$ cat config.mk
export PLATFORM = asap7
export DESIGN_NAME = ram_bist_ctrl
export DESIGN_NICKNAME = d
export VERILOG_FILES = /design/src/rtl/ram_bist_ctrl.sv
export SDC_FILE = /design/constraint.sdc
export NUM_CORES = 1
export LEC_CHECK = 0
export ABC_AREA = 1
export BUFFER_PORTS_ARGS = -buffer_cell BUFx4_ASAP7_75t_R
export CAP_MARGIN = 10
export CORE_UTILIZATION = 55
export CORNER = BC
export DETAILED_ROUTE_END_ITERATION = 10
export GPL_TIMING_DRIVEN = 1
export MAX_ROUTING_LAYER = M5
export PLACE_DENSITY_LB_ADDON = 0.2
export SLEW_MARGIN = 20
export SYNTH_ARGS = -nofsm -noshare
export SYNTH_HDL_FRONTEND = slang
export SYNTH_SLANG_ARGS = --single-unit
$ cat constraint.sdc
# times in ps, capacitances in fF
create_clock -name clk -period 250 [get_ports clk]
set_input_delay 37.5 -clock clk [delete_from_list [all_inputs] [get_ports clk]]
set_output_delay 37.5 -clock clk [all_outputs]
set_load 2 [all_outputs]
$ cat src/rtl/ram_bist_ctrl.sv
// March-style write/read/compare BIST controller for a synchronous single-port-timing RAM.
// Define BIST_INV_PASS_EN to add a second pass that repeats the test with inverted patterns.
module ram_bist_ctrl #(
  parameter int ADDR_W = 4,
  parameter int DATA_W = 8,
  parameter int DEPTH  = 16
) (
  input  logic              clk,
  input  logic              rst_n,
  input  logic              start,
  output logic              busy,
  output logic              done,
  output logic              pass,
  output logic [ADDR_W-1:0] fail_addr,
  output logic [DATA_W-1:0] fail_data,
  output logic              wr_enb,
  output logic [ADDR_W-1:0] wr_addr,
  output logic [DATA_W-1:0] data_in,
  output logic              rd_enb,
  output logic [ADDR_W-1:0] rd_addr,
  input  logic [DATA_W-1:0] data_out
);

  typedef enum logic [2:0] {IDLE, WR, RD, CMP, DONE} state_t;

  localparam logic [ADDR_W-1:0] LAST_ADDR = ADDR_W'(DEPTH - 1);

  state_t            state;
  logic [ADDR_W-1:0] addr;
  logic [ADDR_W-1:0] next_addr;
  logic [DATA_W-1:0] expected;
  logic [DATA_W-1:0] next_pattern;

  // Each word holds its own address and its complement, so shorts between
  // address lines or data bits show up as a mismatch somewhere in the sweep.
  function automatic logic [DATA_W-1:0] pattern(input logic [ADDR_W-1:0] a);
    logic [DATA_W-1:0] p;
    p = '0;
    p[ADDR_W-1:0] = a;
    p[2*ADDR_W-1:ADDR_W] = ~a;
    return p;
  endfunction

  assign next_addr = addr + 1'b1;

`ifdef BIST_INV_PASS_EN
  logic inv_phase;
  assign expected     = inv_phase ? ~pattern(addr) : pattern(addr);
  assign next_pattern = inv_phase ? ~pattern(next_addr) : pattern(next_addr);
`else
  assign expected     = pattern(addr);
  assign next_pattern = pattern(next_addr);
`endif

  // All RAM strobes are registered: the values for a state are loaded on the
  // edge that enters it, so the RAM sees clean, glitch-free controls.
  always_ff @(posedge clk or negedge rst_n) begin
    if (!rst_n) begin
      state     <= IDLE;
      addr      <= '0;
      busy      <= 1'b0;
      done      <= 1'b0;
      pass      <= 1'b0;
      fail_addr <= '0;
      fail_data <= '0;
      wr_enb    <= 1'b0;
      wr_addr   <= '0;
      data_in   <= '0;
      rd_enb    <= 1'b0;
      rd_addr   <= '0;
`ifdef BIST_INV_PASS_EN
      inv_phase <= 1'b0;
`endif
    end else begin
      case (state)
        IDLE, DONE: begin
          if (start) begin
            state     <= WR;
            addr      <= '0;
            busy      <= 1'b1;
            done      <= 1'b0;
            pass      <= 1'b0;
            fail_addr <= '0;
            fail_data <= '0;
            wr_enb    <= 1'b1;
            wr_addr   <= '0;
            data_in   <= pattern('0);
`ifdef BIST_INV_PASS_EN
            inv_phase <= 1'b0;
`endif
          end
        end
        WR: begin
          if (addr == LAST_ADDR) begin
            state   <= RD;
            addr    <= '0;
            wr_enb  <= 1'b0;
            rd_enb  <= 1'b1;
            rd_addr <= '0;
          end else begin
            addr    <= next_addr;
            wr_addr <= next_addr;
            data_in <= next_pattern;
          end
        end
        RD: begin
          state  <= CMP;
          rd_enb <= 1'b0;
        end
        CMP: begin
          if (data_out != expected) begin
            state     <= DONE;
            fail_addr <= addr;
            fail_data <= data_out;
            pass      <= 1'b0;
            busy      <= 1'b0;
            done      <= 1'b1;
          end else if (addr != LAST_ADDR) begin
            state   <= RD;
            addr    <= next_addr;
            rd_enb  <= 1'b1;
            rd_addr <= next_addr;
`ifdef BIST_INV_PASS_EN
          end else if (!inv_phase) begin
            state     <= WR;
            addr      <= '0;
            inv_phase <= 1'b1;
            wr_enb    <= 1'b1;
            wr_addr   <= '0;
            data_in   <= ~pattern('0);
`endif
          end else begin
            state <= DONE;
            pass  <= 1'b1;
            busy  <= 1'b0;
            done  <= 1'b1;
          end
        end
        default: state <= IDLE;
      endcase
    end
  end

endmodule

-- Yosys cells after proc, flatten, opt, wreduce, memory -nomap -nowiden
Index checks and enable logic that the tools add are counted.
- $add $sub $neg: 1
- equality and inequality tests: 14
- mux-type cells: 38
- bitwise operators: 2
- reductions and logical operators: 15
- operator list (kind ; number):
    $mux W8 ; 4
    $pmux W8 S2 ; 2
    $mux W4 ; 7
    $pmux W4 S2 ; 3
    $mux W3 ; 4
    $ne A2 B2 Y1 const B ; 6
    $pmux W3 S4 ; 1
    $pmux W4 S3 ; 1
    $reduce_and A3 Y1 ; 4
    $reduce_and A4 Y1 ; 3
    $mux W1 ; 11
    $ne A8 B8 Y1 ; 1
    $not A4 Y4 ; 2
    $pmux W1 S2 ; 4
    $eq A3 B2 Y1 const B ; 2
    $reduce_bool A2 Y1 ; 3
    $reduce_bool A3 Y1 ; 2
    $add A4 B1 Y4 const B ; 1
    $eq A4 B4 Y1 const B ; 1
    $ne A4 B4 Y1 const B ; 1
    $eq A3 B1 Y1 const B ; 1
    $eq A3 B3 Y1 const B ; 1
    $logic_not A3 Y1 ; 1
    $ne A3 B3 Y1 const B ; 1
    other kinds (3) ; 3
- flip-flop bits (word level): 40
- input bits: 11
- output and inout port bits: 33
- logic and storage cells: 82

-- Logic depth before layout (Yosys ltp)
Gate-level depths: netlist of run 1.
- depth after elaboration: 4
- gate-level depth with buffers: 10

-- Worst setup path before layout of run 1
OpenSTA, ideal clock, no wires.
- path kind: register to register
- from: register state[0]
- to: register data_in[5]
- data arrival time: 176.7 ps
- required time: 235.4 ps
- setup slack: 58.6 ps
- stages on the path, launching flop included: 9
- buffers on the path: 2
- clock period less this slack: 191.4 ps
- cell sequence: DFFASRHQNx1 -> INVx2 -> AND3x1 -> BUFx2 -> NAND2x2 -> AND2x4 -> BUFx12f -> AOI21x1 -> AO21x2
- cells in the longest elaborated chain, start to end: 4
- elaborated cells on any way between the ends: 9
- ends and longest elaborated chain (element ; RTL line ; text):
    start: declaration ; 28 ; state_t state;
    start signal: assignment ; 59 ; state <= IDLE;
    start signal: assignment ; 78 ; state <= WR;
    start signal: assignment ; 95 ; state <= RD;
    $eq A3 B3 Y1 or $logic_not A3 Y1 (tied branches) ; 75 ; case (state)
    $reduce_or A2 Y1 ; 75 ;
    $ne A2 B2 Y1 (no line) or $reduce_bool A2 Y1 (tied branches) ; - ;
    $reduce_and A3 Y1 (no line) ; - ;
    end signal: assignment ; 87 ; data_in <= pattern('0);
    end signal: assignment ; 103 ; data_in <= next_pattern;
    end: declaration ; 18 ; output logic [DATA_W-1:0] data_in,
Parallel ways exist; a longest one is shown, timed or not.
A chain may end at the register's enable or synchronous reset.

-- Final worst setup path of run 1
- from: register state[2]
- to: register rd_addr[3]
- cells in the longest elaborated chain, start to end: 3
- elaborated cells on any way between the ends: 8
- ends and longest elaborated chain (element ; RTL line ; text):
    $eq A3 B1 Y1 or $eq A3 B2 Y1 (tied branches) ; 75 ;
    $ne A2 B2 Y1 (no line) or $reduce_bool A2 Y1 (tied branches) ; - ;
    $reduce_and A4 Y1 (no line) ; - ;
    end signal: assignment ; 122 ; rd_addr <= next_addr;
    end: declaration ; 20 ; output logic [ADDR_W-1:0] rd_addr,
Parallel ways exist; a longest one is shown, timed or not.

==> metrics.txt, run 1 <==
post-synthesis cell type count 27; area of the mapped netlist ~32 µm²; Final period util between 80 and 90%; GR Util M2 around 16%; Worst EP arrival between 200 and 250 ps; Worst-Skew Late Latency around 38 ps; Area growth, synth to finish 22.22%; Die X roughly 9.7 µm; Final Instance Area approximately 40 µm²; XOR/XNOR Fraction of Synth Area a little over 3%; GRT M4 Usage 2.630%; Pwr Total 1169 µW; # rows 28; Pleak ~0.020 µW; DRC errors left 0; fin nets 321; largest net degree at the start of global routing 37; CTS root buf BUFx2; clk slew on worst S/H paths approximately 24 ps; Avg WL per Cell ~1.4 µm; setup_tns 0 ps; total iterations of the first detailed-routing run 3; port bufs 43; Max-Cap Viols 0; grt ovf 0; Worst slew margin 78.38%; Max Buffers Root-to-Sink 2; fin crit period about 210 ps; Post-CTS Setup Inserts 0; cell taking the most area after synthesis DFFASRHQNx1; Hold Fails Final Rpt 0; Final ANT Viol Nets 0; fillers 350; CTS Hold Buffers Added 0; GRT Total Usage a little under a tenth; clk sinks 36; final wirelength ~500 µm; Worst EP required between 200 and 300 ps; main combinational cell family by area after synthesis simple AND/OR/NAND/NOR gates; vias in the first global route 1971; first-pass GRT wire length 848 µm; hpwl dp about 400 µm; initial DRC count between 40 and 50; fraction of the mapped netlist area in simple logic gates a little under a quarter; Setup Crit Path Kind flip-flop to flip-flop; Yosys warning count 1; top cell type's share of synthesized area a little over two fifths; initial core utilization a little under three fifths; status finished clean; maximum clock rate between 4 and 5 GHz; share of cells above drive strength 1 roughly a quarter; Die Y 9.669 µm; CP startpoint kind flip-flop; Gate Count Post-Synth 233; worst-path fanout max 10; CORE AREA about 58 µm²; vias per cell between 5 and 6; largest cells by area after synthesis DFFASRHQNx1 (42%), OAI21x1 (10%), NAND2x1 (8.1%); final setup fails 0; CTS tree done; H-tree levels 2; VDD IR-drop max 0.007214 V; final setup skew approximately 3.2 ps; Pins Over Slew Limit 0; vias 2059; Crit. End Element flip-flop; Placed Area between 30 and 40 µm²; Num CTS Buffers 5; Slew @ Worst Pin around 69 ps; Resize count post-CTS 0; RSZ-0062 raised after global routing no; Pwr Density 29570 mW/mm²; # IOs 44; worst min path class input pin to async pin; Adder-Cell Fraction of Synth Area 0%; Most Crowded Layer GR M2; Synth Area per Inst ~0.14 µm²; Compound-Gate Fraction of Synth Area 19.24%; diode count 0; Yosys reg bits 36; RePlAce Congestion between 0.5 and 0.6; M3 Use GR between 10 and 15%; post-synthesis sequential area ratio ~42%; DIE AREA just over 90 µm²
==> cells by family after synthesis <==
| family | after synthesis |
|---|---|
| buffers and inverters | 62 |
| and+or+nand+nor | 73 |
| xor gates and xnor gates | 6 |
| AOI/OAI and AO/OA | 55 |
| DFF | 36 |
| other | 1 |
==> cell usage in the layout (no fill, tap or decap), drive strengths merged <==
cell / count
BUF: 53
AND3: 9
AO32: 1
NOR3: 1
NAND2: 34
INV: 52
TIEHI: 36
AND2: 5
XOR2: 4
XNOR2: 2
DFFASRHQN: 36
OAI21: 28
AO21: 8
NOR2: 15
AO22: 1
NAND3: 9
AOI21: 17
==> cell usage after synthesis (all sizes together) <==
master / n
DFFASRHQN: 36
INV: 51
AO32: 1
AO21: 8
BUF: 11
NAND2: 34
AND2: 5
XOR2: 4
AO22: 1
XNOR2: 2
TIEHI: 1
NOR2: 15
OAI21: 28
NAND3: 9
AOI21: 17
AND3: 9
NOR3: 1
==> metal layers <==
layer | share of wire, % | wire (µm)
M5 | 5.2 | 26
M4 | 8.4 | 42
M2 | 37 | 187
M6 | 0 | 0
M3 | 48 | 242
M7 | 0 | 0
==> worst paths after layout <==
| kind | startpoint | endpoint | slack (ps) | cells after the start |
|---|---|---|---|---|
| max | state[2] | rd_addr[3] | 35 | 8 |
| min | rst_n | data_in[5] | 8 | 1 |
| max reg2reg | state[2] | rd_addr[3] | 35 | 8 |
| min reg2reg | fail_addr[2] | fail_addr[2] | 38 | 1 |
| max in group asynchronous | rst_n | fail_data[4] | 225 | 1 |
| min in group clk | data_out[3] | fail_data[3] | 19 | 3 |
==> sequential cells by signal, indices dropped and copies added, names as in the netlist, 3 cells and up <==
signal     flops
fail_data      8
addr           4
state          3
data_in        5
rd_addr        4
wr_addr        3
fail_addr      4
==> area by class of cell <==
class	count	area, µm²	area share (%)
Tie cell	36	1.575	3.982
Multi-Input combinational cell	134	14.92	37.72
Timing Repair Buffer	46	4.651	11.76
Tap cell	56	1.633	4.130
Inverter	51	2.333	5.900
Sequential cell	36	13.65	34.51
Clock buffer	7	0.7144	1.807
Clock inverter	1	0.07290	0.1844
==> where the power goes <==
part	switching (µW)	internal [µW]
logic	392	294
registers	69.2	277
clock network	71.9	65.0
total	533	636
==> per-stage QoR <==
step                hold WS (ps)  utilization (%)  worst slack (ps)  std cells
floorplan                  20.60                -             58.62        268
global placement           37.75            67.33             40.79        359
detailed placement         38.08            67.33             38.25        359
CTS                        8.078            68.69             34.39        367
global route               5.780            68.69             25.43        367
finish                     7.661            68.69             35.03        367
==> worst max-delay path: stages, from the launching register on <==
cell and delay, ps:
DFFASRHQNx1 57, INVx1 19, NOR2x1 28, INVx1 17, NOR3x1 16, AOI21x1 12, BUFx3 26, NAND3x1 12
NAND2x1 9
No activity file was read; power rests on OpenSTA's default activity.
==> inputs of run 2 (changes only) <==
--- a/config.mk
+++ b/config.mk
@@ -6,14 +6,15 @@
 export NUM_CORES = 1
 export LEC_CHECK = 0
 export ABC_AREA = 1
+export ABC_CLOCK_PERIOD_IN_PS = 250
 export BUFFER_PORTS_ARGS = -buffer_cell BUFx4_ASAP7_75t_R
-export CAP_MARGIN = 10
+export CAP_MARGIN = 40
 export CORE_UTILIZATION = 55
 export CORNER = BC
 export DETAILED_ROUTE_END_ITERATION = 10
 export GPL_TIMING_DRIVEN = 1
 export MAX_ROUTING_LAYER = M5
-export PLACE_DENSITY_LB_ADDON = 0.2
+export PLACE_DENSITY_LB_ADDON = 0.1
 export SLEW_MARGIN = 20
 export SYNTH_ARGS = -nofsm -noshare
 export SYNTH_HDL_FRONTEND = slang
==> metrics.txt, run 2 (same netlist as run 1, synthesis figures left out) <==
status finished clean; M4 wire len 40 µm (-4.8%); P_sw 545.5 µW (+2.4%); Slew @ Worst Pin 74.29 ps (+5.093 ps); Crit Reg-Reg Startpoint addr[1]; initial DRC count 22 (-52%); final wirelength 527 µm (+5.6%); Max Buffers Root-to-Sink 2 (unchanged); Crit. End Element flip-flop; critical-path cell list NOR2x2 -> NAND3x2 -> NOR3x1 -> AOI21x1 -> BUFx6f -> NAND3x1 -> NAND2x1; internal power 637.1 µW (+0.15%); first-pass GRT wire length 883 µm (+4.1%); H-tree levels 2 (unchanged); vias per cell 5.688 (+1.4%); clk slew on worst S/H paths 28 ps (+3 ps); Worst slew margin 76.78% (-1.6 points); Slowest Stage Delay on Critical Path 71 ps (+14 ps); RSZ-0062 raised after global routing no; fillers 310 (-11%); CP max-delay cell DFFASRHQNx1; CTS tree done; final setup fails 0 (unchanged); Max-Cap Viols 0 (unchanged); setup_tns 0 ps (unchanged); Worst EP arrival 243 ps (+3 ps); Pwr Density 29780 mW/mm² (+0.72%); M3 wire length 255 µm (+5.4%); Pleak 0.02065 µW (+1.6%); worst-path fanout max 9 (-1); Setup Crit Path Kind flip-flop to flip-flop; Hold Fails Final Rpt 0 (unchanged); worst min path class input pin to async pin; delay-heaviest family, CP simple AND/OR/NAND/NOR gates; vias in the first global route 1999 (+1.4%); worst reg-to-reg setup slack 34 ps (about the same); sequential group share of total power 29.3% (-0.3 points); clock group share of total power 11.7% (about the same); top flop regs fail_data (8), data_in (5); Avg WL per Cell 1.432 µm (+5.3%); Sw Share 46.13% (+0.54 points); Die X 9.669 µm (unchanged); largest net degree at the start of global routing 37 (unchanged); GRT Total Usage 9.870% (+0.52 points); vias 2093 (+1.7%); hpwl dp 417.8 µm (+4.6%); Worst EP required 277 ps (about the same); RePlAce Congestion 0.5576 (+3.6%); Die Y 9.669 µm (unchanged); M2 wire length 211 µm (+13%); Final period util 86.41% (+0.42 points); Pins Over Slew Limit 0 (unchanged); Hold Slack 6.245 ps (-1.415 ps); reg-to-reg endpoint rd_addr[3]; max reg flops 8 (unchanged); post-layout util 69.00% (+0.30 points); share of cells above drive strength 1 26.28% (+0.24 points); fin nets 322 (+0.31%); diode count 0 (unchanged); clk sinks 36 (unchanged); Final ANT Viol Nets 0 (unchanged); Resize count post-CTS 0 (unchanged); cells on worst reg2reg path 7 (-1); CP bufs+invs 1 (-2); port bufs 43 (unchanged); total iterations of the first detailed-routing run 3 (unchanged); Worst-Skew Late Latency 39 ps (about the same); DRC errors left 0 (unchanged); VDD IR-drop max 0.006952 V (-3.6%); largest register by flop count fail_data; grt ovf 0 (unchanged); DIE AREA 93.49 µm² (unchanged); Post-CTS Setup Inserts 0 (unchanged); fin crit period 216.0 ps (+1.048 ps); CP startpoint kind flip-flop; CTS Hold Buffers Added 0 (unchanged); initial core utilization 56.21% (unchanged); final setup skew 3.736 ps (+0.5415 ps); # rows 28 (unchanged); Area growth, synth to finish 22.76%; CTS root buf BUFx2; most frequent cells in the layout INVx1 (44), BUFx4 (43), DFFASRHQNx1 (36), TIEHIx1 (36), NAND2x1 (30); commonest non-fill, non-tap cell in the layout INVx1; CORE AREA 57.56 µm² (unchanged); maximum clock rate 4.629 GHz (-0.49%); Num CTS Buffers 5 (unchanged); # IOs 44 (unchanged); Comb pwr share 59.0% (+0.3 points)
==> run 2: changes by cell type in the layout (fill, tap and decap cells not counted), sizes merged <==
cell / before / now
INV: 52 / 53
==> run 2: final cells by class <==
cell class              count  area, µm²  share of cell area [%]
inverters                  51      2.333                   5.874
multi-input cells         134      14.92                   37.55
tie cells                  36      1.575                   3.965
clock buffers               6     0.5978                   1.505
well taps                  56      1.633                   4.112
clock inverters             2     0.1604                  0.4038
repair buffers             47      4.855                   12.22
flip-flops and latches     36      13.65                   34.36
==> run 2: power by group through the flow <==
stage	Clock, µW	Sequential, µW	Combinational, µW
after floorplan	0	333	611
final	138	347	697
after detailed placement	0	354	701
after global routing	145	352	729
after CTS	140	347	703
after global placement	0	353	696
==> run 2: per-stage QoR <==
stage,instances,total power [µW],setup WS (ps),area (µm²)
CTS,368,1190,34.07,39.72
global placement,360,1049,40.01,38.96
global route,368,1227,23.73,39.72
floorplan,268,943.4,58.62,33.88
finish,368,1183,33.99,39.72
detailed placement,360,1055,38.32,38.96
==> run 2: worst max-delay path by stage <==
| stage | startpoint | endpoint | slack, ps | cells after the start |
|---|---|---|---|---|
| 2_1_floorplan | state[0] | data_in[5] | 59 | 8 |
| 3_3_place_gp | addr[0] | rd_enb | 40 | 7 |
| 3_5_place_dp | addr[0] | rd_addr[3] | 38 | 7 |
| 4_1_cts | addr[0] | addr[1] | 34 | 7 |
| 5_1_grt | addr[0] | addr[1] | 24 | 7 |
| 6_report | addr[1] | rd_addr[3] | 34 | 7 |
==> run 2: layer usage <==
layer	global-route usage, %	up-vias	part of all wire [%]
M7	-	-	0
M2	17.09	1139	40
M4	2.676	25	7.6
M1	-	830	-
M3	14.73	99	48
M6	-	0	0
M5	2.649	0	4.0
==> inputs of run 3 (changes only) <==
--- a/config.mk
+++ b/config.mk
@@ -9,6 +9,7 @@
 export ABC_CLOCK_PERIOD_IN_PS = 250
 export BUFFER_PORTS_ARGS = -buffer_cell BUFx4_ASAP7_75t_R
 export CAP_MARGIN = 40
+export CORE_ASPECT_RATIO = 1.2
 export CORE_UTILIZATION = 55
 export CORNER = BC
 export DETAILED_ROUTE_END_ITERATION = 10
==> metrics.txt, run 3 (same netlist as run 1, synthesis figures left out) <==
status finished clean; share of cells above drive strength 1 26.28% (unchanged); Avg WL per Cell 1.374 µm (-4.1%); final setup fails 0 (unchanged); clk sinks 36 (unchanged); CTS Hold Buffers Added 0 (unchanged); vias 2062 (-1.5%); VDD IR-drop max 0.006038 V (-13%); CTS tree done; Area growth, synth to finish 22.53%; RePlAce Congestion 0.5514 (-1.1%); setup_tns 0 ps (unchanged); Worst slew margin 78.41% (+1.6 points); grt ovf 0 (unchanged); Worst EP arrival 237 ps (-6 ps); largest register by flop count fail_data; H-tree levels 2 (unchanged); first-pass GRT wire length 877 µm (-0.68%); diode count 0 (unchanged); final setup skew 2.895 ps (-0.8407 ps); worst-path fanout max 9 (unchanged); CTS root buf BUFx2; Hold Fails Final Rpt 0 (unchanged); pre-CTS WS 41.08 ps (+2.754 ps); max reg flops 8 (unchanged); vias per cell 5.543 (-2.5%); maximum clock rate 4.698 GHz (+1.5%); Post-CTS Setup Inserts 0 (unchanged); total iterations of the first detailed-routing run 3 (unchanged); Pins Over Slew Limit 0 (unchanged); Worst EP required 274 ps (-3 ps); CORE AREA 56.42 µm² (-2.0%); initial core utilization 57.34% (+1.1 points); Die X 9.001 µm (-6.9%); Pleak 0.02029 µW (-1.7%); fin crit period 212.8 ps (-3.171 ps); Max-Cap Viols 0 (unchanged); Num CTS Buffers 5 (unchanged); port bufs 43 (unchanged); fin nets 322 (unchanged); Final WS setup 37.16 ps (+3.171 ps); largest net degree at the start of global routing 37 (unchanged); CP startpoint kind flip-flop; Pwr Density 29370 mW/mm² (-1.4%); Slew @ Worst Pin 69.08 ps (-5.207 ps); RSZ-0062 raised after global routing no; vias in the first global route 2011 (+0.60%); Final period util 85.14% (-1.3 points); commonest non-fill, non-tap cell in the layout INVx1; Max Buffers Root-to-Sink 2 (unchanged); Final ANT Viol Nets 0 (unchanged); Die Y 10.40 µm (+7.6%); # IOs 44 (unchanged); fillers 329 (+6.1%); Worst-Skew Late Latency 37 ps (-2 ps); most frequent cells in the layout INVx1 (44), BUFx4 (43), DFFASRHQNx1 (36), TIEHIx1 (36), NAND2x1 (30); Setup Crit Path Kind flip-flop to flip-flop; Resize count post-CTS 0 (unchanged); worst min path class input pin to async pin; DIE AREA 93.62 µm² (+0.14%); hpwl dp 412.5 µm (-1.3%); initial DRC count 10 (-55%); final wirelength 511 µm (-3.0%); worst reg-to-reg setup slack 37 ps (+3 ps); Crit. End Element flip-flop; GRT Total Usage 9.478% (-0.39 points); DRC errors left 0 (unchanged); top flop regs fail_data (8), data_in (5); # rows 30 (+7.1%); clk slew on worst S/H paths 23 ps (-5 ps); Pwr Total 1164 µW (-1.6%)
[run 3: critical path, cell delays in order (launching register included)]
cell and delay [ps]:
DFFASRHQNx1 68, NOR2x2 23, NAND3x2 27, NOR3x1 16, AOI21x1 16, BUFx3 28, NAND3x1 10, NAND2x1 9
[run 3: metrics by stage]
step / instances / utilization [%] / instance area, µm² / hold WS, ps
floorplan: 268 / - / 33.88 / 20.60
detailed placement: 364 / 69.04 / 38.96 / 38.27
finish: 372 / 70.26 / 39.64 / 8.641
CTS: 372 / 70.26 / 39.64 / 8.473
global placement: 364 / 69.04 / 38.96 / 37.93
global route: 372 / 70.26 / 39.64 / 7.242
[run 3: final timing paths]
path | startpoint | end | cells after the start
max in group asynchronous | rst_n | data_in[7] | 1
min in group clk | data_out[0] | fail_data[0] | 3
hold / removal | rst_n | rd_enb | 1
setup / recovery | addr[0] | rd_addr[2] | 7
setup reg to reg | addr[0] | rd_addr[2] | 7
hold reg to reg | fail_data[5] | fail_data[5] | 1
[run 3: metal layers]
layer	GRT usage (%)	vias to the layer above	wire length, µm	share of wire [%]
M7	-	-	0	0
M6	-	0	0	0
M5	2.424	0	18	3.5
M4	2.477	34	38	7.4
M3	15.89	84	282	55
M2	14.46	1115	172	34
M1	-	829	-	-
[run 3: area by class of cell]
| cell class | count | area, µm² | share of cell area, % |
|---|---|---|---|
| clock buffers | 8 | 0.6853 | 1.729 |
| tie cells | 36 | 1.575 | 3.972 |
| multi-input cells | 134 | 14.92 | 37.62 |
| well taps | 60 | 1.750 | 4.413 |
| flip-flops and latches | 36 | 13.65 | 34.42 |
| inverters | 51 | 2.333 | 5.885 |
| repair buffers | 47 | 4.739 | 11.95 |
[run 3: power breakdown]
| group | switching (µW) | internal (µW) |
|---|---|---|
| logic | 397 | 298 |
| registers | 69.0 | 277 |
| clock network | 68.0 | 55.0 |
| total | 534 | 630 |
